--- src/rtl/date_set_ctrl.sv ---
// date_set_ctrl: set-mode date editor sitting between the debounced buttons
// and the date counter. Loads the running date on entry, edits it with
// up/down/next buttons (calendar-valid, leap-aware), pulses commit on exit.
// Optional feature: define AUTOREPEAT_EN for held-button auto-repeat.
module date_set_ctrl #(
  parameter int         YEAR_DIGITS   = 2,
  parameter logic [1:0] SET_CODE      = 2'b11,
  parameter int         REPEAT_DELAY  = 50,
  parameter int         REPEAT_PERIOD = 10
) (
  input  logic                        clk,
  input  logic                        rst,
  input  logic                        button1,
  input  logic                        button2,
  input  logic                        button3,
  input  logic [1:0]                  set_mode,
  input  logic [16+4*YEAR_DIGITS-1:0] cur_date,
  input  logic [2:0]                  cur_weekday,
  output logic [3:0]                  day1,
  output logic [3:0]                  day2,
  output logic [3:0]                  month1,
  output logic [3:0]                  month2,
  output logic [4*YEAR_DIGITS-1:0]    year_bcd,
  output logic [2:0]                  day,
  output logic [1:0]                  field,
  output logic                        editing,
  output logic                        commit
);

  localparam int YW = 4 * YEAR_DIGITS;
  localparam int DW = 16 + YW;

  typedef enum logic {S_IDLE, S_EDIT} state_t;

  function automatic logic [7:0] bcd2bin(input logic [3:0] t, input logic [3:0] u);
    return ({4'd0, t} * 8'd10) + {4'd0, u};
  endfunction

  function automatic logic [7:0] bin2bcd(input logic [4:0] v);
    logic [3:0] t;
    logic [4:0] r;
    if (v >= 5'd30)      begin t = 4'd3; r = v - 5'd30; end
    else if (v >= 5'd20) begin t = 4'd2; r = v - 5'd20; end
    else if (v >= 5'd10) begin t = 4'd1; r = v - 5'd10; end
    else                 begin t = 4'd0; r = v;         end
    return {t, r[3:0]};
  endfunction

  // Century years (low pair 00) are leap only when the high pair is a multiple of 4.
  function automatic logic is_leap(input logic [YW-1:0] y);
    logic [15:0] yy;
    logic [7:0]  lo;
    logic [7:0]  hi;
    yy = 16'(y);
    lo = bcd2bin(yy[7:4], yy[3:0]);
    hi = bcd2bin(yy[15:12], yy[11:8]);
    if (YEAR_DIGITS == 4)
      return (lo[1:0] == 2'd0) && ((lo != 8'd0) || (hi[1:0] == 2'd0));
    return lo[1:0] == 2'd0;
  endfunction

  function automatic logic [4:0] month_len(input logic [3:0] m, input logic leap);
    case (m)
      4'd2:                     return leap ? 5'd29 : 5'd28;
      4'd4, 4'd6, 4'd9, 4'd11:  return 5'd30;
      default:                  return 5'd31;
    endcase
  endfunction

  function automatic logic [4:0] clamp_day(input logic [4:0] d, input logic [4:0] len);
    return (d > len) ? len : d;
  endfunction

  function automatic logic [YW-1:0] year_step(input logic [YW-1:0] y, input logic up);
    logic [YW-1:0] r;
    logic          c;
    logic [3:0]    d;
    r = y;
    c = 1'b1;
    for (int i = 0; i < YEAR_DIGITS; i++) begin
      d = r[4*i +: 4];
      if (c) begin
        if (up) begin
          if (d >= 4'd9) d = 4'd0;
          else begin d = d + 4'd1; c = 1'b0; end
        end else begin
          if (d == 4'd0) d = 4'd9;
          else begin d = d - 4'd1; c = 1'b0; end
        end
      end
      r[4*i +: 4] = d;
    end
    return r;
  endfunction

  function automatic logic [YW-1:0] sat_year(input logic [YW-1:0] y);
    logic [YW-1:0] r;
    r = y;
    for (int i = 0; i < YEAR_DIGITS; i++)
      if (r[4*i +: 4] > 4'd9) r[4*i +: 4] = 4'd9;
    return r;
  endfunction

  state_t          r_state, w_state_nxt;
  logic            r_b1_q, r_b2_q, r_b3_q, r_commit;
  logic [1:0]      r_mode_q;
  logic [4:0]      r_day, w_day_nxt;
  logic [3:0]      r_mon, w_mon_nxt, w_mon_step;
  logic [YW-1:0]   r_year, w_year_nxt, w_year_step;
  logic [2:0]      r_wday, w_wday_nxt;
  logic [1:0]      r_field, w_field_nxt;
  logic            w_entry, w_exit, w_act;
  logic            w_e1, w_e2, w_e3, w_fld, w_up, w_dn, w_fire_up, w_fire_dn;
  logic            w_leap;
  logic [4:0]      w_len;
  logic [7:0]      w_in_day_b, w_in_mon_b;
  logic [3:0]      w_in_mon;
  logic [YW-1:0]   w_in_year;
  logic [4:0]      w_in_len, w_in_day;
  logic [2:0]      w_in_wday;

  assign w_e1 = button1 & ~r_b1_q;
  assign w_e2 = button2 & ~r_b2_q;
  assign w_e3 = button3 & ~r_b3_q;

  // Entry-time sanitisation of the running date so the edit starts calendar-valid.
  assign w_in_day_b = bcd2bin(cur_date[DW-1 -: 4], cur_date[DW-5 -: 4]);
  assign w_in_mon_b = bcd2bin(cur_date[YW+4 +: 4], cur_date[YW +: 4]);
  assign w_in_year  = sat_year(cur_date[YW-1:0]);
  assign w_in_mon   = ((w_in_mon_b == 8'd0) || (w_in_mon_b > 8'd12)) ? 4'd1 : w_in_mon_b[3:0];
  assign w_in_len   = month_len(w_in_mon, is_leap(w_in_year));
  assign w_in_day   = (w_in_day_b == 8'd0) ? 5'd1 :
                      ((w_in_day_b > {3'd0, w_in_len}) ? w_in_len : w_in_day_b[4:0]);
  assign w_in_wday  = (cur_weekday == 3'd7) ? 3'd0 : cur_weekday;

  assign w_leap = is_leap(r_year);
  assign w_len  = month_len(r_mon, w_leap);

`ifdef AUTOREPEAT_EN
  localparam int CW = 16;
  logic          r_rep_act, r_rep_up, r_rep_phase;
  logic [CW-1:0] r_rep_cnt;
  logic          w_held, w_fire;

  assign w_held    = r_rep_up ? button1 : button2;
  assign w_fire    = r_rep_act & w_held &
                     (r_rep_cnt == (r_rep_phase ? CW'(REPEAT_PERIOD) : CW'(REPEAT_DELAY)));
  assign w_fire_up = w_fire & r_rep_up;
  assign w_fire_dn = w_fire & ~r_rep_up;

  // Repeat timer: counts cycles since the last step of the held up/down button.
  always_ff @(posedge clk) begin
    if (rst || !w_act || w_e3) begin
      r_rep_act   <= 1'b0;
      r_rep_phase <= 1'b0;
      r_rep_cnt   <= '0;
    end else if (w_e1 || w_e2) begin
      r_rep_act   <= 1'b1;
      r_rep_up    <= w_e1;
      r_rep_phase <= 1'b0;
      r_rep_cnt   <= CW'(1);
    end else if (r_rep_act) begin
      if (!w_held) begin
        r_rep_act <= 1'b0;
      end else if (w_fire) begin
        r_rep_cnt   <= CW'(1);
        r_rep_phase <= 1'b1;
      end else begin
        r_rep_cnt <= r_rep_cnt + CW'(1);
      end
    end
  end
`else
  logic w_unused_rep;
  assign w_unused_rep = (REPEAT_DELAY > 0) ^ (REPEAT_PERIOD > 0);
  assign w_fire_up    = 1'b0;
  assign w_fire_dn    = 1'b0;
`endif

  // Single action per cycle: next-field beats up, up beats down.
  assign w_fld = w_act & w_e3;
  assign w_up  = w_act & ~w_e3 & (w_e1 | (~w_e2 & w_fire_up));
  assign w_dn  = w_act & ~w_e3 & ~w_e1 & (w_e2 | w_fire_dn);

  // FSM state register plus control history (buttons, mode, commit pulse).
  always_ff @(posedge clk) begin
    if (rst) begin
      r_state  <= S_IDLE;
      r_commit <= 1'b0;
      r_b1_q   <= 1'b0;
      r_b2_q   <= 1'b0;
      r_b3_q   <= 1'b0;
      r_mode_q <= 2'b00;
    end else begin
      r_state  <= w_state_nxt;
      r_commit <= w_exit;
      r_b1_q   <= button1;
      r_b2_q   <= button2;
      r_b3_q   <= button3;
      r_mode_q <= set_mode;
    end
  end

  // FSM next state: enter on the rising match of set_mode, leave when it drops.
  always_comb begin
    w_state_nxt = r_state;
    w_entry     = 1'b0;
    w_exit      = 1'b0;
    w_act       = 1'b0;
    case (r_state)
      S_IDLE: begin
        if ((set_mode == SET_CODE) && (r_mode_q != SET_CODE)) begin
          w_state_nxt = S_EDIT;
          w_entry     = 1'b1;
        end
      end
      default: begin
        if (set_mode != SET_CODE) begin
          w_state_nxt = S_IDLE;
          w_exit      = 1'b1;
        end else begin
          w_act = 1'b1;
        end
      end
    endcase
  end

  // Working-date next values: load on entry, otherwise apply the one action.
  always_comb begin
    w_day_nxt   = r_day;
    w_mon_nxt   = r_mon;
    w_year_nxt  = r_year;
    w_wday_nxt  = r_wday;
    w_field_nxt = r_field;
    w_mon_step  = r_mon;
    w_year_step = r_year;
    if (w_entry) begin
      w_day_nxt   = w_in_day;
      w_mon_nxt   = w_in_mon;
      w_year_nxt  = w_in_year;
      w_wday_nxt  = w_in_wday;
      w_field_nxt = 2'd0;
    end else if (w_fld) begin
      w_field_nxt = r_field + 2'd1;
    end else if (w_up || w_dn) begin
      case (r_field)
        2'd0: begin
          if (w_up) w_day_nxt = (r_day >= w_len) ? 5'd1 : r_day + 5'd1;
          else      w_day_nxt = (r_day <= 5'd1) ? w_len : r_day - 5'd1;
        end
        2'd1: begin
          if (w_up) w_mon_step = (r_mon >= 4'd12) ? 4'd1 : r_mon + 4'd1;
          else      w_mon_step = (r_mon <= 4'd1) ? 4'd12 : r_mon - 4'd1;
          w_mon_nxt = w_mon_step;
          w_day_nxt = clamp_day(r_day, month_len(w_mon_step, w_leap));
        end
        2'd2: begin
          w_year_step = year_step(r_year, w_up);
          w_year_nxt  = w_year_step;
          w_day_nxt   = clamp_day(r_day, month_len(r_mon, is_leap(w_year_step)));
        end
        default: begin
          if (w_up) w_wday_nxt = (r_wday >= 3'd6) ? 3'd0 : r_wday + 3'd1;
          else      w_wday_nxt = (r_wday == 3'd0) ? 3'd6 : r_wday - 3'd1;
        end
      endcase
    end
  end

  // Working-date registers; reset aborts any edit back to 01/01/0..0.
  always_ff @(posedge clk) begin
    if (rst) begin
      r_day   <= 5'd1;
      r_mon   <= 4'd1;
      r_year  <= '0;
      r_wday  <= 3'd0;
      r_field <= 2'd0;
    end else begin
      r_day   <= w_day_nxt;
      r_mon   <= w_mon_nxt;
      r_year  <= w_year_nxt;
      r_wday  <= w_wday_nxt;
      r_field <= w_field_nxt;
    end
  end

  assign {day1, day2}     = bin2bcd(r_day);
  assign {month1, month2} = bin2bcd({1'b0, r_mon});
  assign year_bcd         = r_year;
  assign day              = r_wday;
  assign field            = r_field;
  assign editing          = (r_state == S_EDIT);
  assign commit           = r_commit;

endmodule

--- config.mk ---
export PLATFORM = asap7
export DESIGN_NAME = date_set_ctrl
export DESIGN_NICKNAME = d
export VERILOG_FILES = /design/src/rtl/date_set_ctrl.sv
export SDC_FILE = /design/constraint.sdc
export NUM_CORES = 1
export LEC_CHECK = 0
export ABC_CLOCK_PERIOD_IN_PS = 550
export BUFFER_PORTS_ARGS = -buffer_cell BUFx2_ASAP7_75t_R
export CAP_MARGIN = 20
export CORE_MARGIN = 1.2
export CORE_UTILIZATION = 30
export CORNER = TC
export CTS_CLUSTER_DIAMETER = 40
export DETAILED_ROUTE_END_ITERATION = 16
export HOLD_SLACK_MARGIN = 5.0
export PLACE_DENSITY_LB_ADDON = 0.05
export SLEW_MARGIN = 20
export SYNTH_ARGS = -nofsm -noshare
export SYNTH_HDL_FRONTEND = slang
export SYNTH_SLANG_ARGS = --single-unit
--- constraint.sdc ---
# times in ps, capacitances in fF
create_clock -name clk -period 550 [get_ports clk]
set_input_delay 110 -clock clk [delete_from_list [all_inputs] [get_ports clk]]
set_output_delay 110 -clock clk [all_outputs]
set_load 0.5 [all_outputs]
; ---- Word-level counts from Yosys, hierarchy flattened
; Index checks and enable logic that the tools add are counted.
[word_totals]
rom_bits = 0
output_inout_bits = 31
latchBits = 0
in_bits = 34
regBits = 29
elab_cells = 206
mem_bits_rw = 0
memories = 0
[op_classes]
magnitude_cmp = 17
n_eq_ne = 25
n_div = 0
addsub = 20
shifts = 0
n_reduce_logical = 26
n_mul = 5
mux = 88
n_bitwise = 14
[op_table]
columns = op, count
row1 = two-way mux 4 bit, 33
row2 = two-way mux 5 bit, 18
row3 = two-way mux 8 bit, 4
row4 = "== test 4 x 3 -> 1 bit, second input constant", 6
row5 = "== test 4 bit, second input constant", 6
row6 = two-way mux 3 bit, 8
row7 = two-way mux 1 bit, 18
row8 = adder 8 x 4 -> 8 bit, 2
row9 = ">= comparator 4 bit, second input constant", 4
row10 = zero test 8 bit, 2
row11 = one-hot mux 2 bit (2 select lines), 4
row12 = one-hot mux 5 bit (3 select lines), 1
row13 = "multiplier 4 x 3 -> 7 bit, second input constant", 2
row14 = "adder 4 x 1 -> 4 bit, second input constant", 3
row15 = "== test 4 x 2 -> 1 bit, second input constant", 3
row16 = "multiplier 4 x 3 -> 1 bit, second input constant", 3
row17 = OR reduction 4 bit, 3
row18 = "subtractor 4 x 1 -> 4 bit, second input constant", 3
row19 = "subtractor 4 bit, second input constant", 3
row20 = ">= comparator 5 bit, second input constant", 2
row21 = > comparator 5 bit, 2
row22 = AND reduction 3 bit, 3
row23 = bitwise AND 1 bit, 8
row24 = "> comparator 4 bit, second input constant", 2
row25 = 32 further kinds, 52

; ---- Logic depth before layout (Yosys ltp)
[depth]
ltp_word = 30
ltp_mapped = 12
ltp_nobuf = 11

; ---- Worst setup path before layout
; No wires, ideal clock.
[synth_path]
path_kind = input-to-reg
startpoint = input cur_date[9]
endpoint = register r_day[0]
t_required_ps = 543.5
stages = 11
arrival_ps = 456.3
setup_time_ps = 6.5
path_buffers = 1
slack_ps = 87.3
cell_sequence = BUFx2 -> NAND2x1 -> FAx1 -> MAJx2 -> OR4x1 -> OR2x2 -> OR4x1 -> AND3x1 -> AO221x1 -> OR4x1 -> AO221x2
[synth_via]
elab_chain_len = 11
elab_cells_between_ends = 16
cone_classes = 1 x add/sub / 2 x order compare / 5 x eq/ne / 5 x mux / 3 x reduce/logical
[synth_lines]
columns = element, line
row1 = from (decl), 17  ; input logic [16+4*YEAR_DIGITS-1:0] cur_date,
row2 = adder 8 x 4 -> 8 bit (*), 36  ; return ({4'd0, t} * 8'd10) + {4'd0, u};
row3 = > comparator 8 x 4 -> 1 bit / zero test 8 bit (equally long branches), 130  ; assign w_in_mon = ((w_in_mon_b == 8'd0) || (w_in_mon_b > 8'd12)) ? 4'd1 : w_in_mon_b[3:0];
row4 = logical OR 1 bit, 130
row5 = two-way mux 4 bit (*), 130
row6 = == test 4 x 3 -> 1 bit / == test 4 bit (equally long branches), 63  ; case (m)
row7 = OR reduction 4 bit, 63
row8 = one-hot mux 2 bit (2 select lines) (*), 63
row9 = > comparator 8 x 5 -> 1 bit, 133  ; ((w_in_day_b > {3'd0, w_in_len}) ? w_in_len : w_in_day_b[4:0]);
row10 = two-way mux 5 bit (*), 133
row11 = two-way mux 5 bit (*), 132  ; assign w_in_day = (w_in_day_b == 8'd0) ? 5'd1 :
row12 = two-way mux 5 bit (*), 237  ; if (w_entry) begin
row13 = to (signal assigned), 279  ; r_day <= w_day_nxt;
row14 = to (decl), 107  ; logic [4:0] r_day, w_day_nxt;
; Every way passes the cells marked *; elsewhere a longest branch is shown, timed or not.
; A chain may end at the register's enable or synchronous reset.

; ---- Final worst setup path
[layout_path]
startpoint = input cur_date[12]
endpoint = register r_day[0]
[layout_via]
elab_chain_len = 12
elab_cells_between_ends = 17
cone_classes = 1 x add/sub / 1 x mul / 2 x order compare / 5 x eq/ne / 5 x mux / 3 x reduce/logical
[layout_lines]
columns = element, line
row1 = multiplier 4 x 3 -> 7 bit (*), 36
row2 = adder 8 x 4 -> 8 bit (*), 36
row3 = > comparator 8 x 4 -> 1 bit / zero test 8 bit (equally long branches), 130
row4 = logical OR 1 bit, 130
row5 = two-way mux 4 bit (*), 130
row6 = == test 4 x 3 -> 1 bit / == test 4 bit (equally long branches), 63
row7 = OR reduction 4 bit, 63
row8 = one-hot mux 2 bit (2 select lines) (*), 63
row9 = > comparator 8 x 5 -> 1 bit, 133
row10 = two-way mux 5 bit (*), 133
row11 = two-way mux 5 bit (*), 132
row12 = two-way mux 5 bit (*), 237
; Marks and branches as above.

==> metrics.md <==
| Metric | Value |
|---|---|
| Status | `finished, final reports clean` |
| Die Y | `15.3 um` |
| Max-slew violations | `0` |
| Setup ws final | `127 ps` |
| # IOs | `65` |
| Endpoints failing hold | `0` |
| CTS max path bufs | `2` |
| Endpoints failing setup | `0` |
| Worst path arrival time | `474 ps` |
| Post-synth ARST share | `0` |
| Seq/Total Area, Yosys | `0.169` |
| Clock latency on the worst-skew pair | `56 ps` |
| DRC viols | `0` |
| Post-Route WL | `1260 um` |
| CP Data Required Time | `601 ps` |
| Post-CTS resize count | `0` |
| Sequential standard cell area | `8.46 um2` |
| Worst IR drop on VDD | `1.10 mV` |
| Synthesized cell area | `49.9 um2` |
| Finished Core Util | `0.338` |
| Final setup TNS | `0 ps` |
| Clock slew at the register clock pins of the worst setup and hold paths | `20 ps` |
| # fillers | `839` |
| Number of DRC markers in iteration 0 | `52` |
| Routed len/inst | `2.12 um` |
| Post-synth top area share | `0.169` |
| Global-route wire length before repair | `1910 um` |
| Worst Tran Pin Value | `176 ps` |
| Leakage | `50.0 nW` |
| Largest fanout on the critical path | `7` |
| HP Class | `primary input to flop` |
| Top cells by area, synth | `DFFHQNx1 (17%), OA211x2 (6.5%), NAND2x1 (6.3%), AO21x1 (5.6%), AND3x1 (5.1%)` |
| Floorplan core area | `163 um2` |
| Placed insts | `583` |
| Setup bufs post-CTS | `0` |
| Power Total | `0.208 mW` |
| Synthesized area per cell | `0.108 um2` |
| Type of origin of the critical path | `primary input` |
| CTS sink count | `29` |
| Setup WS pre-CTS | `67.3 ps` |
| Max-cap violations | `0` |
| N_diodes | `0` |
| CP Class | `primary input to flop` |
| CTS tree | `done` |
| GRT overflow | `0` |
| Post-CTS Hold Buffers | `0` |
| Final worst-path cycle share | `0.769` |
| Area after DPL | `54.3 um2` |
| Port bufs | `59` |
| Slew HR | `0.450` |
| Pre-Repair DR Iteration Count | `4` |
| Fmax | `2.36 GHz` |
| TritonCTS buffer count | `5` |
| GRT Resource Usage Total | `0.0643` |
| Top_reg_cell synth | `DFFHQNx1` |
| Post-DP HPWL | `943 um` |
| M3 usage | `0.122` |
| Cells after Synth | `462` |
| Multi-input logic area | `35.7 um2` |
| Initial Utilization | `0.306` |
| Vias in the first global route | `3791` |
| Area Growth Syn to Fin | `10.6%` |
| Die area | `234 um2` |
| Yosys warns | `1` |
| RSZ-0062 raised after global routing | `false` |
| Clock root cell | `BUFx4` |
| Worst hold margin | `76.0 ps` |
| Die Wd | `15.3 um` |
| NumNets Final | `533` |
| GR peak layer | `M2` |
| H-tree levels | `2` |
| Area leader, netlist | `DFFHQNx1` |
| Pwr dens | `3770 mW/mm2` |
| Via count | `4227` |
| Largest net degree at the start of global routing | `23` |
| Share of cells above drive strength 1 | `0.384` |
| Cell variety after synth | `43` |
| Final setup skew | `3.15 ps` |
| Vias per std cell | `7.15` |
| GR Util M4 | `0.0196` |
| Flops & latches, synth | `29` |
| Row count | `47` |
| Cell area after layout | `55.2 um2` |
| Gp weighted congestion | `0.534` |
| M2 GRT Util | `0.153` |
| Antenna viol nets, final | `0` |
| Post-layout min period | `423 ps` |
| CP Capture Type | `flop` |
| Final Non-Filler Cells | `591` |
## cell usage after synthesis (3+ instances only)
cell type,count
OA21x2,24
BUFx2,32
NAND2x1,36
XNOR2x2,14
OA211x2,28
OAI21x1,10
AO32x1,9
BUFx6f,3
NOR2x1,16
AOI22x1,3
OR4x1,11
AOI211x1,4
AOI21x1,10
AND3x1,29
AO21x1,32
XOR2x2,7
AND4x1,9
DFFHQNx1,29
OR2x2,8
INVx1,54
BUFx3,5
AO221x1,6
OR3x1,28
AND2x2,27
FAx1,3
## worst max-delay path, cell delays in order
cell and delay, ps:
BUFx2 26, NAND2x1 20, FAx1 41, MAJx2 41
OR4x1 47, OR2x2 32, OR4x1 37, AND3x1 20
AO221x1 29, OR4x1 37, AO221x2 34
## kinds of logic (layout without fill, tap and decap cells)
kind of cell    Yosys count  in the layout  synth area share
simple gates            173            173             0.317
compound gates          136            136             0.310
buf+inv                  96            127             0.114
flops                    29             29             0.169
xor+xnor                 22             22            0.0710
fa+ha+maj                 5              5            0.0175
other cells               1              5          0.000877
## report_power, final
group / internal (mW) / total (mW) / switching (mW)
sequential: 0.0666 / 0.0750 / 0.00841
clock: 0.0306 / 0.0546 / 0.0240
combinational: 0.0417 / 0.0786 / 0.0368
## final cells by class
type,instances,share of cell area
Multi-Input combinational cell,336,0.647
Sequential cell,29,0.153
Timing Repair Buffer,63,0.0843
Tap cell,94,0.0497
Inverter,56,0.0449
Clock buffer,8,0.0172
Tie cell,5,0.00396
## sequential cells by signal, summed over array words and instances (netlist names)
register and cells:
commit 1, r_mon 4, day 3, r_b1_q 1, r_mode_q 2, editing 1, r_day 5, r_b2_q 1
field 2, r_b3_q 1, year_bcd 8
## placed cells by master, fill, tap and decap left out, types with 2 or more instances in the layout
| cell type | n |
|---|---|
| AND4x1 | 9 |
| BUFx4f | 2 |
| INVx2 | 2 |
| BUFx2 | 59 |
| OR3x1 | 28 |
| FAx1 | 3 |
| BUFx4 | 5 |
| OA21x2 | 24 |
| NAND2x1 | 36 |
| XOR2x2 | 7 |
| AO221x1 | 6 |
| MAJx2 | 2 |
| OR4x1 | 11 |
| DFFHQNx1 | 29 |
| OR2x2 | 8 |
| NOR2x1 | 16 |
| AOI21x1 | 10 |
| XNOR2x2 | 14 |
| AOI22x1 | 3 |
| INVx1 | 54 |
| AND3x1 | 29 |
| TIELOx1 | 5 |
| AO32x1 | 9 |
| AO21x1 | 32 |
| OAI21x1 | 10 |
| AND5x1 | 2 |
| BUFx3 | 4 |
| OAI22x1 | 2 |
| AND2x2 | 27 |
| NAND3x1 | 2 |
| OA211x2 | 28 |
| AO22x1 | 2 |
| OR5x1 | 2 |
| AOI211x1 | 4 |
## worst paths after layout
check | start | endpoint | slack (ps) | cells after the start
setup / recovery | cur_date[12] | r_day[0] | 127 | 11
hold / removal | set_mode[1] | r_mode_q[1] | 76 | 2
setup reg to reg | r_mon[1] | r_day[2] | 136 | 9
hold reg to reg | year_bcd[2] | year_bcd[2] | 82 | 1
## metal layers
metal  wire length (um)  part of all wire  up-vias
M1                    -                 -     1676
M2                  545              0.43     2322
M3                  584              0.47      185
M4                   84             0.067       44
M5                   41             0.033        0
M6                    0                 0        0
M7                    0                 0        -
Power figures use the tool's default switching activity.
